## config.mk

```make
export PLATFORM = ihp-sg13g2
export DESIGN_NAME = instr_fetch_unit
export DESIGN_NICKNAME = d
export VERILOG_FILES = /design/src/rtl/mips_pkg.sv /design/src/rtl/ifu_pc_ctl.sv /design/src/rtl/instr_fetch_unit.sv
export SDC_FILE = /design/constraint.sdc
export NUM_CORES = 1
export LEC_CHECK = 0
export ABC_CLOCK_PERIOD_IN_PS = 2000
export BUFFER_PORTS_ARGS = -buffer_cell sg13g2_buf_4
export CAP_MARGIN = 15
export CORE_MARGIN = 25
export CORE_UTILIZATION = 25
export CTS_CLUSTER_DIAMETER = 40
export DETAILED_ROUTE_END_ITERATION = 6
export PLACE_DENSITY_LB_ADDON = 0.15
export SLEW_MARGIN = 10
export SYNTH_ARGS = -nofsm -noshare
export SYNTH_HDL_FRONTEND = slang
export SYNTH_HIERARCHICAL = 1
export SYNTH_SLANG_ARGS = --single-unit
```

## constraint.sdc

```tcl
create_clock -name clk -period 2 [get_ports clk]
set_input_delay 0 -clock clk [delete_from_list [all_inputs] [get_ports clk]]
set_output_delay 0 -clock clk [all_outputs]
set_load 0.01 [all_outputs]
```

## src/rtl/mips_pkg.sv

```systemverilog
// Shared MIPS definitions: opcodes, instruction field widths, NOP word and fetch FSM encoding.
package mips_pkg;

  localparam int XLEN     = 32;
  localparam int OPCODE_W = 6;
  localparam int REG_W    = 5;
  localparam int SHAMT_W  = 5;
  localparam int FUNCT_W  = 6;
  localparam int IMM_W    = 16;
  localparam int JADDR_W  = 26;

  localparam logic [OPCODE_W-1:0] OP_RTYPE = 6'd0;
  localparam logic [OPCODE_W-1:0] OP_J     = 6'd2;
  localparam logic [OPCODE_W-1:0] OP_BEQ   = 6'd4;
  localparam logic [OPCODE_W-1:0] OP_BNE   = 6'd5;
  localparam logic [OPCODE_W-1:0] OP_ADDI  = 6'd8;
  localparam logic [OPCODE_W-1:0] OP_LW    = 6'd35;
  localparam logic [OPCODE_W-1:0] OP_SW    = 6'd43;

  localparam logic [XLEN-1:0] NOP_WORD = 32'h0000_0000;

  typedef enum logic [1:0] {
    FETCH_IDLE = 2'd0,
    FETCH_REQ  = 2'd1,
    FETCH_FULL = 2'd2
  } fetch_state_e;

  function automatic logic [XLEN-1:0] pc_plus4(input logic [XLEN-1:0] pc);
    return pc + 32'd4;
  endfunction

endpackage

```

## src/rtl/ifu_pc_ctl.sv

```systemverilog
// PC, pending-redirect target and squash flag for the fetch stage; redirect always wins.
// IFETCH_ALIGN_EXC_EN keeps target[1:0] and allows the exception-vector load; otherwise PCs are word-aligned.
module ifu_pc_ctl
  import mips_pkg::*;
#(
  parameter logic [XLEN-1:0] RESET_PC   = 32'h0000_0000,
  parameter logic [XLEN-1:0] EXC_VECTOR = 32'h0000_0080
) (
  input  logic            clk_i,
  input  logic            rst_i,
  input  logic            req_active_i,
  input  logic            ack_i,
  input  logic            redirect_i,
  input  logic [XLEN-1:0] target_i,
`ifdef IFETCH_ALIGN_EXC_EN
  input  logic            exc_take_i,
`endif
  output logic [XLEN-1:0] pc_o,
  output logic            squash_o
);

  logic [XLEN-1:0] pc_q, pc_d, pc_next_q, pc_next_d, tgt;
  logic            squash_q, squash_d;

`ifdef IFETCH_ALIGN_EXC_EN
  assign tgt = target_i;
`else
  logic unused_tgt_lo;
  assign tgt           = {target_i[XLEN-1:2], 2'b00};
  assign unused_tgt_lo = ^target_i[1:0];
`endif

  always_comb begin
    pc_d      = pc_q;
    pc_next_d = pc_next_q;
    squash_d  = squash_q;
    if (redirect_i) begin
      // An issued request cannot be withdrawn: park the target until its ack retires it.
      if (req_active_i && !ack_i) begin
        squash_d  = 1'b1;
        pc_next_d = tgt;
      end else begin
        pc_d     = tgt;
        squash_d = 1'b0;
      end
    end else if (req_active_i && ack_i) begin
      squash_d = 1'b0;
      pc_d     = squash_q ? pc_next_q : pc_plus4(pc_q);
    end
`ifdef IFETCH_ALIGN_EXC_EN
    else if (exc_take_i) begin
      pc_d = EXC_VECTOR;
    end
`endif
  end

  always_ff @(posedge clk_i or posedge rst_i) begin
    if (rst_i) begin
      pc_q      <= RESET_PC;
      pc_next_q <= RESET_PC;
      squash_q  <= 1'b0;
    end else begin
      pc_q      <= pc_d;
      pc_next_q <= pc_next_d;
      squash_q  <= squash_d;
    end
  end

  assign pc_o     = pc_q;
  assign squash_o = squash_q;

endmodule

```

## src/rtl/instr_fetch_unit.sv

```systemverilog
// MIPS fetch stage: fetch FSM, req/ack to instruction memory and one-entry IR feeding decode.
// IFETCH_ALIGN_EXC_EN turns misaligned PCs into a fetch-exception IR entry instead of masking them.
module instr_fetch_unit
  import mips_pkg::*;
#(
  parameter logic [XLEN-1:0] RESET_PC   = 32'h0000_0000,
  parameter logic [XLEN-1:0] EXC_VECTOR = 32'h0000_0080
) (
  input  logic                clk,
  input  logic                rst,
  output logic                imem_req,
  output logic [XLEN-1:0]     imem_addr,
  input  logic                imem_ack,
  input  logic [XLEN-1:0]     imem_rdata,
  input  logic                redirect_valid,
  input  logic [XLEN-1:0]     redirect_target,
  output logic                dec_valid,
  input  logic                dec_ready,
  output logic [XLEN-1:0]     dec_instr,
  output logic [OPCODE_W-1:0] dec_opcode,
`ifdef IFETCH_ALIGN_EXC_EN
  output logic [XLEN-1:0]     dec_pc4,
  output logic                dec_exc,
  output logic [XLEN-1:0]     dec_badaddr
`else
  output logic [XLEN-1:0]     dec_pc4
`endif
);

  fetch_state_e    state_q, state_d;
  logic [XLEN-1:0] pc, ir_q, pc4_q;
  logic            squash, misaligned, req_active, accept, exc_take, consume, valid_q;

`ifdef IFETCH_ALIGN_EXC_EN
  logic            exc_q;
  logic [XLEN-1:0] badaddr_q;
  assign misaligned  = (pc[1:0] != 2'b00);
  assign dec_exc     = exc_q;
  assign dec_badaddr = badaddr_q;
`else
  assign misaligned = 1'b0;
`endif

  assign req_active = (state_q == FETCH_REQ) && !misaligned;
  assign accept     = req_active && imem_ack && !squash && !redirect_valid;
  assign exc_take   = (state_q == FETCH_REQ) && misaligned && !redirect_valid;
  assign consume    = (state_q == FETCH_FULL) && (redirect_valid || dec_ready);

  ifu_pc_ctl #(.RESET_PC(RESET_PC), .EXC_VECTOR(EXC_VECTOR)) u_pc_ctl (
    .clk_i        (clk),
    .rst_i        (rst),
    .req_active_i (req_active),
    .ack_i        (imem_ack),
    .redirect_i   (redirect_valid),
    .target_i     (redirect_target),
`ifdef IFETCH_ALIGN_EXC_EN
    .exc_take_i   (exc_take),
`endif
    .pc_o         (pc),
    .squash_o     (squash)
  );

  always_ff @(posedge clk or posedge rst) begin
    if (rst) state_q <= FETCH_IDLE;
    else     state_q <= state_d;
  end

  always_comb begin
    state_d = state_q;
    case (state_q)
      FETCH_IDLE: state_d = FETCH_REQ;
      FETCH_REQ:  if (accept || exc_take) state_d = FETCH_FULL;
      FETCH_FULL: if (consume) state_d = FETCH_REQ;
      default:    state_d = FETCH_IDLE;
    endcase
  end

  always_comb begin
    imem_req  = req_active;
    imem_addr = req_active ? pc : '0;
  end

  always_ff @(posedge clk or posedge rst) begin
    if (rst) begin
      valid_q   <= 1'b0;
      ir_q      <= NOP_WORD;
      pc4_q     <= '0;
`ifdef IFETCH_ALIGN_EXC_EN
      exc_q     <= 1'b0;
      badaddr_q <= '0;
`endif
    end else if (accept) begin
      valid_q <= 1'b1;
      ir_q    <= imem_rdata;
      pc4_q   <= pc_plus4(pc);
    end else if (exc_take) begin
      valid_q   <= 1'b1;
      ir_q      <= NOP_WORD;
`ifdef IFETCH_ALIGN_EXC_EN
      exc_q     <= 1'b1;
      badaddr_q <= pc;
`endif
    end else if (consume) begin
      valid_q <= 1'b0;
`ifdef IFETCH_ALIGN_EXC_EN
      exc_q   <= 1'b0;
`endif
    end
  end

  assign dec_valid  = valid_q;
  assign dec_instr  = ir_q;
  assign dec_opcode = ir_q[XLEN-1 -: OPCODE_W];
  assign dec_pc4    = pc4_q;

endmodule
```

# [Yosys cells after proc, flatten, opt, wreduce, memory -nomap -nowiden]
# Cells that the tools add are included.
[word_totals] regBits=130 inputBits=69 output_inout_bits=104
[op_classes] add_sub_neg=1 eq_ne=5 mux=14 n_reduce_logical=15
[ops] operator="two-way mux 32 bit" n=6
[ops] operator="adder 32 x 3 -> 32 bit, second input constant" n=1
[ops] operator="!= test 2 bit, second input constant" n=3
[ops] operator="one-hot mux 2 bit (3 select lines)" n=1
[ops] operator="AND reduction 2 bit" n=3
[ops] operator="logical AND 1 bit" n=5
[ops] operator="two-way mux 1 bit" n=5
[ops] operator="two-way mux 2 bit" n=2
[ops] operator="nonzero test 2 bit" n=2
[ops] operator="logical NOT 1 bit" n=3
[ops] operator="equality test 2 x 1 -> 1 bit, second input constant" n=1
[ops] operator="equality test 2 bit, second input constant" n=1
[ops] operator="logical NOT 2 bit" n=1
[ops] operator="logical OR 1 bit" n=1

# [Longest topological paths before layout]
# Gate-level depths: netlist of run 1.
[depth] depth_word=6 mapped_depth=9 mapped_depth_nobuf=6

# [Hierarchy]
# Netlist of run 1, hierarchy kept.
[modules_own_cells] mod="ifu_pc_ctl" instances=1 cells_each=373 area_each_um2=6248.2
[modules_own_cells] mod="instr_fetch_unit" instances=1 cells_each=304 area_each_um2=5831.5

# [Worst setup path after synthesis of run 1]
# No wires, ideal clock.
[synth_path] path_type="register -> register" startpoint="register state_q[0]" endpoint="register u_pc_ctl.pc_q[16] (netlist: u_pc_ctl/pc_o[16])" t_arrival_ns=1.255 slack_ns=0.619 path_stages_with_launch=9 path_buffers=4 period_less_slack_ns=1.381 path_cell_list="dfrbpq_1 -> nor2b_1 -> buf_1 -> buf_1 -> nor2b_1 -> a21oi_1 -> buf_1 -> buf_1 -> o21ai_1"
[synth_via] elab_chain_cells=4
[synth_lines] item="start, declared" line_no="instr_fetch_unit.sv:30" source="fetch_state_e state_q, state_d;"
[synth_lines] item="start signal, assigned" line_no="instr_fetch_unit.sv:65" source="else state_q <= state_d;"
[synth_lines] item="equality test 2 x 1 -> 1 bit (*)" line_no="instr_fetch_unit.sv:44" source="assign req_active = (state_q == FETCH_REQ) && !misaligned;"
[synth_lines] item="named net imem_req" line_no="instr_fetch_unit.sv:11" source="output logic imem_req,"
[synth_lines] item="logical AND 1 bit, on equally long branches" line_no="ifu_pc_ctl.sv:39, ifu_pc_ctl.sv:46"
[synth_lines] item="!= test 2 bit (no source line) / nonzero test 2 bit (equally long branches)"
[synth_lines] item="AND reduction 2 bit (no source line) (*)"
[synth_lines] item="end signal, assigned" line_no="ifu_pc_ctl.sv:63" source="pc_q <= pc_d;"
[synth_lines] item="end, declared" line_no="ifu_pc_ctl.sv:22" source="logic [XLEN-1:0] pc_q, pc_d, pc_next_q, pc_next_d, tgt;"
# The timed path passes the listed nets; every way through them passes the cells marked *.
# A chain may end at the register's enable or synchronous reset.

# [Final worst setup path of run 1]
[layout_path] startpoint="register u_pc_ctl.pc_q[9] (netlist: u_pc_ctl/pc_o[9])" endpoint="register u_pc_ctl.pc_q[18] (netlist: u_pc_ctl/pc_o[18])"
[layout_via] elab_chain_cells=4
[layout_lines] item="adder 32 x 3 -> 32 bit" line_no="mips_pkg.sv:29" source="return pc + 32'd4;"
[layout_lines] item="two-way mux 32 bit" line_no="ifu_pc_ctl.sv:48" source="pc_d = squash_q ? pc_next_q : pc_plus4(pc_q);"
[layout_lines] item="two-way mux 32 bit" line_no="ifu_pc_ctl.sv:46" source="end else if (req_active_i && ack_i) begin"
[layout_lines] item="two-way mux 32 bit" line_no="ifu_pc_ctl.sv:37" source="if (redirect_i) begin"
# No other way between the ends. The select of a mux whose other input is x is not followed.

==> flow_metrics.py, run 1 <==
metrics = {
    "clocking": {
        "postCtsSetupBuffers": 0,
        "cts_buffer_depth": 3,
        "ctsRootBufferMaster": "buf_8",
        "htree_levels": 5,
        "path_clk_slew_ns": 0.03,
        "clkLatencyLatePin_ns": 0.37,
        "cts_resized": 0,
        "cts_buffers": 49,
        "clock-sinks": 128,
        "cts_tree": "done",
    },
    "logic_synthesis": {
        "synthCells": 677,
        "ys.flop_type": "dfrbpq_1",
        "synth_area_um2": 12100,
        "ys_seq_area_share_pct": 51.9,
        "syn-mean-instance-area_um2": 17.8,
        "ys_warn_count": 4,
        "synth-seq-cells": 128,
        "synth_cell_types": 30,
    },
    "timing": {
        "setup_viol": 0,
        "tightest_slew_ns": 0.440,
        "finalCriticalPeriod_ns": 1.65,
        "period_share_pct": 82.5,
        "setup_tns_ns": 0,
        "rsz0062_at_grt": "false",
        "fmax_mhz": 606,
        "slew_viol_final": 0,
        "setup_ws_ns": 0.350,
        "fin_skew_ns": 0.00391,
        "slew_headroom_pct": 82.5,
        "finalHoldViolCount": 0,
        "drv_fanout": 1,
    },
    "finish": {
        "layout-drive-gt1-share_pct": 23.1,
        "final_common_cell": "buf_4",
        "syn_to_final_growth_pct": 44.9,
        "num-nets-final": 1083,
        "multiInputGateArea_um2": 5350,
        "antennaDiodeCount": 0,
        "final_cells": 1012,
        "final_cell_mix": "buf_4, dfrbpq_1, buf_1, o21ai_1, dlygate4sd3_1",
        "regArea_um2": 6270,
        "design_area_um2": 17500,
        "fillers": 2986,
    },
    "floorplan": {
        "dieArea_um2": 72800,
        "core_area_um2": 47300,
        "ios": 173,
        "start_util_pct": 25.6,
        "die_h_um": 270,
        "die_w_um": 270,
        "tap_cells": 0,
        "num_rows": 57,
    },
    "worst_hold_path": {
        "hp-class": "in2reg",
    },
    "grt": {
        "grt-busiest-layer": "Metal2",
        "grt_pass1_wl_um": 48000,
        "grtUsagemetal3_pct": 10.6,
        "antenna_found_initial": 0,
        "gr-usage-metal2_pct": 12.9,
        "overflow": 0,
        "grt.metal4_usage_pct": 0,
        "grt_pass1_vias": 6492,
        "grt_max_degree": 17,
        "grt_usage_pct": 5.84,
    },
    "placed_design": {
        "globalplace.congestion": 0.582,
        "hpwl_um": 25700,
        "place_inst": 897,
        "port_buffers": 168,
        "pre_cts_ws_ns": 0.372,
        "post_dp_cell_area_um2": 14900,
    },
    "pwr": {
        "peakVddDrop_mv": 8.76,
        "power_density_nw_per_um2": 708,
        "p_leak_nw": 2000,
    },
    "critical_path": {
        "worstPathCellList": "nand3_1 > nor4_2 > buf_2 > and4_1 > a221oi_1 > o21ai_1",
        "crit_path_max_incr_delay_ns": 0.44,
        "cp_max_fo": 8,
        "worstSetupPathType": "reg2reg",
        "crit_arrival_ns": 1.88,
        "critPathRequiredTime_ns": 2.23,
        "end_kind": "register",
        "cp_slowest_cell": "nor4_2",
        "start_kind": "register",
    },
    "route": {
        "dr.pass1.iters": 4,
        "ant_nets": 0,
        "routedWlPerCell_um": 32.0,
        "drt_wl_total_um": 32400,
        "vias": 5986,
        "via_per_inst": 5.92,
        "drc_errors": 0,
        "drt_iter0_markers": 214,
    },
    "status": {
        "violations": "fanout limit",
        "status": "finished with violations",
    },
    "job": {
        "drv_cap": 0,
    },
}
-- routing by layer --
layer	routed length (µm)	part of all wire, %
Metal2	15800	49
Metal4	212	0.65
Metal3	16400	51
Metal5	0	0
-- sequential cells by signal, summed over array words and instances (netlist names) --
register            cells
state_q                 2
dec_instr              32
u_pc_ctl/pc_o          30
dec_pc4                32
dec_valid               1
u_pc_ctl/squash_o       1
u_pc_ctl/pc_next_q     30
-- worst max-delay path, delay by kind of cell (launching register included) --
family,cells,cell delay [ns]
buffers and inverters,1,0.22
AOI/OAI and AO/OA,2,0.15
and+or+nand+nor,3,0.89
DFF,1,0.26
-- Yosys cell counts (all sizes together), types with 2 or more instances --
cell	count	area share [%]
dfrbpq	128	52
o21ai	80	6.0
and3	18	1.9
nor3	10	0.81
xor2	20	2.4
mux2	65	9.8
a21oi	30	2.3
nand3b	2	0.21
nand4	25	2.3
nor2	26	1.6
nor4	8	0.99
inv	9	0.41
or4	4	0.48
xnor2	7	0.84
a22oi	15	1.3
and2	41	3.1
or2	3	0.23
nand3	28	2.1
a221oi	12	1.4
nor2b	14	1.1
and4	7	0.84
buf	55	3.4
a21o	9	0.95
nand2	52	3.1
nand2b	7	0.53
-- logic make-up after synthesis --
family,Yosys count,share of synthesized area [%]
and+or+nand+nor,246,19.3
AOI/OAI and AO/OA,146,12.0
DFF,128,51.9
xor gates and xnor gates,27,3.24
other,1,0.0601
buffers and inverters,64,3.77
muxes,65,9.76
-- power by group --
group          internal (W)  total, W  switching (W)
Sequential          0.00498   0.00558       0.000593
Clock               0.00237   0.00333       0.000962
Combinational       0.00188   0.00349        0.00161
-- path summary, 6_finish.rpt --
kind / from / end / slack, ns / depth (start not counted)
max: u_pc_ctl/pc_o[9] / u_pc_ctl/pc_o[18] / 0.35 / 6
min in group asynchronous: rst / u_pc_ctl/pc_o[7] / 0.38 / 3
min reg2reg: dec_pc4[26] / dec_pc4[26] / 0.28 / 2
min: imem_ack / u_pc_ctl/pc_o[29] / 0.02 / 4
max reg2reg: u_pc_ctl/pc_o[9] / u_pc_ctl/pc_o[18] / 0.35 / 6
max in group asynchronous: rst / dec_instr[8] / 1.02 / 5
-- cell type report --
cell class,instances,share of cell area (%)
inverter,9,0.280
multi-input combinational,484,30.5
sequential,128,35.8
clock buffer,49,8.59
tie,2,0.0829
timing repair buffer,340,24.7
-- per-stage QoR --
stage          util [%]  total power (W)  hold WS (ns)
2_1_floorplan         -          0.00703         0.131
6_report           37.0           0.0124        0.0204
3_3_place_gp       31.6          0.00908         0.196
4_1_cts            37.0           0.0125       0.00558
5_1_grt            37.0           0.0131        0.0308
3_5_place_dp       31.6          0.00907         0.197
-- timing repair --
| action | in CTS | in global routing |
|---|---|---|
| endpoints found under the setup margin | 0 | 0 |
| hold endpoints to repair | 89 | 0 |
| hold buffers | 66 | 0 |
Power figures use the tool's default switching activity.
==> inputs of run 2 (changes only) <==
--- a/config.mk
+++ b/config.mk
@@ -5,7 +5,7 @@
 export SDC_FILE = /design/constraint.sdc
 export NUM_CORES = 1
 export LEC_CHECK = 0
-export ABC_CLOCK_PERIOD_IN_PS = 2000
+export ABC_CLOCK_PERIOD_IN_PS = 1500
 export BUFFER_PORTS_ARGS = -buffer_cell sg13g2_buf_4
 export CAP_MARGIN = 15
 export CORE_MARGIN = 25
==> constraint.sdc (replaced) <==
create_clock -name clk -period 1.5 [get_ports clk]
set_input_delay 0 -clock clk [delete_from_list [all_inputs] [get_ports clk]]
set_output_delay 0 -clock clk [all_outputs]
set_load 0.01 [all_outputs]
==> run 2 against run 1 <==
Global-route usage rose by 0.12 points. Clock skew is 0.0011 ns higher. The flow still finishes with violations (fanout limit). Critical endpoint is now dec_pc4[27]. Routed wire length up 2.2%. Sequential share of layout area down 0.74 points. Die area is the same. Maximum frequency up 18%. Critical path type unchanged. Largest power group unchanged.
==> flow_metrics.py, run 2 (synthesis results as in run 1) <==
metrics = {
    "status": {
        "status": "finished with violations",
        "violations": "fanout limit",
    },
    "pwr": {
        "clkPwrFrac_pct": 26.5,
        "seq_power_share_pct": 44.4,
        "p_comb_share_pct": 29.1,
        "power_w": 0.0167,
        "switching_share_pct": 25.8,
        "p_int_w": 0.0124,
        "p_sw_w": 0.00430,
        "power_density_nw_per_um2": 934,
        "peakVddDrop_mv": 16.5,
        "p_leak_nw": 1980,
    },
    "critical_path": {
        "critPathRequiredTime_ns": 1.74,
        "r2r-end": "dec_pc4[27]",
        "end_kind": "register",
        "crit_start": "u_pc_ctl/pc_o[9]",
        "cp_max_fo": 8,
        "r2r_cells": 6,
        "worstSetupPathType": "reg2reg",
        "crit_arrival_ns": 1.63,
        "r2r_setup_slack_ns": 0.11,
        "crit-reg2reg-launch": "u_pc_ctl/pc_o[9]",
        "worstSetupEndpoint": "dec_pc4[27]",
        "start_kind": "register",
    },
    "route": {
        "via_per_inst": 5.93,
        "drt_iter0_markers": 242,
        "drc_errors": 0,
        "ant_nets": 0,
        "drt_wl_total_um": 33100,
        "vias": 6242,
        "routedWlPerCell_um": 31.5,
        "dr.pass1.iters": 4,
    },
    "floorplan": {
        "ios": 173,
        "die_w_um": 270,
        "tap_cells": 0,
        "die_h_um": 270,
        "start_util_pct": 25.6,
        "dieArea_um2": 72800,
        "num_rows": 57,
        "core_area_um2": 47300,
    },
    "grt": {
        "grt_pass1_wl_um": 48900,
        "grt-busiest-layer": "Metal2",
        "gr-usage-metal2_pct": 13.0,
        "grt_max_degree": 17,
        "antenna_found_initial": 0,
        "grt.metal4_usage_pct": 0,
        "grt_usage_pct": 5.96,
        "overflow": 0,
        "grt_pass1_vias": 6739,
        "grtUsagemetal3_pct": 11.0,
    },
    "placed_design": {
        "globalplace.congestion": 0.578,
        "hpwl_um": 26400,
        "port_buffers": 168,
        "post_dp_cell_area_um2": 15300,
    },
    "finish": {
        "final_common_cell": "buf_4",
        "antennaDiodeCount": 0,
        "num-nets-final": 1124,
        "layout-drive-gt1-share_pct": 23.6,
        "fin_util_pct": 37.8,
        "design_area_um2": 17900,
        "syn_to_final_growth_pct": 48.0,
        "final_cell_mix": "buf_4, dfrbpq_1, buf_1, o21ai_1, mux2_1",
    },
    "clocking": {
        "cts_buffers": 49,
        "cts_buffer_depth": 3,
        "path_clk_slew_ns": 0.02,
        "clkLatencyLatePin_ns": 0.37,
        "clock-sinks": 128,
        "htree_levels": 5,
        "ctsRootBufferMaster": "buf_8",
        "cts_tree": "done",
    },
    "timing": {
        "fin_skew_ns": 0.00505,
        "period_share_pct": 92.9,
        "slew_headroom_pct": 88.1,
        "drv_fanout": 1,
        "finalCriticalPeriod_ns": 1.39,
        "fmax_mhz": 718,
        "holdWs_ns": 0.0160,
        "slew_viol_final": 0,
        "setup_viol": 0,
        "finalHoldViolCount": 0,
        "setup_tns_ns": 0,
        "tightest_slew_ns": 0.300,
    },
    "worst_hold_path": {
        "hp-class": "in2async",
    },
    "job": {
        "drv_cap": 0,
    },
}
==> run 2: cell types whose count changed in the layout (fill, tap and decap cells not counted) <==
cell           previous run  this run
dfrbpq_2                  0         1
buf_4                   168       173
buf_2                    12        17
buf_1                    93       123
buf_8                    34        37
dfrbpq_1                128       127
dlygate4sd3_1            66        64
==> run 2: repair_timing <==
| item | 4_1_cts | 5_1_grt |
|---|---|---|
| resized for setup | 0 | 5 |
| hold buffers | 64 | 0 |
| pin swaps | 1 | 2 |
| hold endpoints to repair | 90 | 0 |
| endpoints found under the setup margin | 2 | 24 |
| setup buffers | 1 | 3 |
==> run 2: area by class of cell <==
type | instances | area (µm²)
repair buffers | 381 | 4700
clock buffers | 49 | 1500
flip-flops and latches | 128 | 6270
inverters | 9 | 49.0
tie cells | 2 | 14.5
multi-input cells | 484 | 5350
fillers | 2982 | 29400
==> run 2: worst min-delay path by stage <==
stage	end	slack, ns	depth (start not counted)
6_report	dec_pc4[7]	0.02	2
5_1_grt	dec_pc4[30]	0.02	4
4_1_cts	dec_pc4[30]	0.003	4
3_5_place_dp	dec_instr[10]	0.20	2
3_3_place_gp	dec_instr[22]	0.20	2
2_1_floorplan	dec_instr[27]	0.13	1
==> run 2: power by group through the flow <==
stage / logic (W) / registers (W) / clock network (W)
after floorplan: 0.00186 / 0.00752 / 0
after global placement: 0.00481 / 0.00744 / 0
after global routing: 0.00531 / 0.00757 / 0.00466
after CTS: 0.00492 / 0.00743 / 0.00448
final: 0.00486 / 0.00741 / 0.00443
after detailed placement: 0.00477 / 0.00746 / 0
==> run 2: critical path, stage by stage, from the launching register on <==
cell and delay [ns]:
dfrbpq_1 0.20, and3_1 0.22, and4_1 0.26, buf_1 0.19, nand4_1 0.15, xor2_1 0.14
o21ai_1 0.09
==> run 2: stage by stage <==
stage / std cells / worst slack, ns
global route: 1053 / -0.00346
CTS: 1050 / 0.0325
finish: 1053 / 0.107
detailed placement: 936 / -0.0212
global placement: 936 / 0.00277
floorplan: 678 / 0.119
==> run 2: metal layers <==
| layer | wire [µm] | share of wire, % |
|---|---|---|
| Metal5 | 4 | 0.012 |
| Metal4 | 474 | 1.4 |
| Metal3 | 16800 | 51 |
| Metal2 | 15900 | 48 |
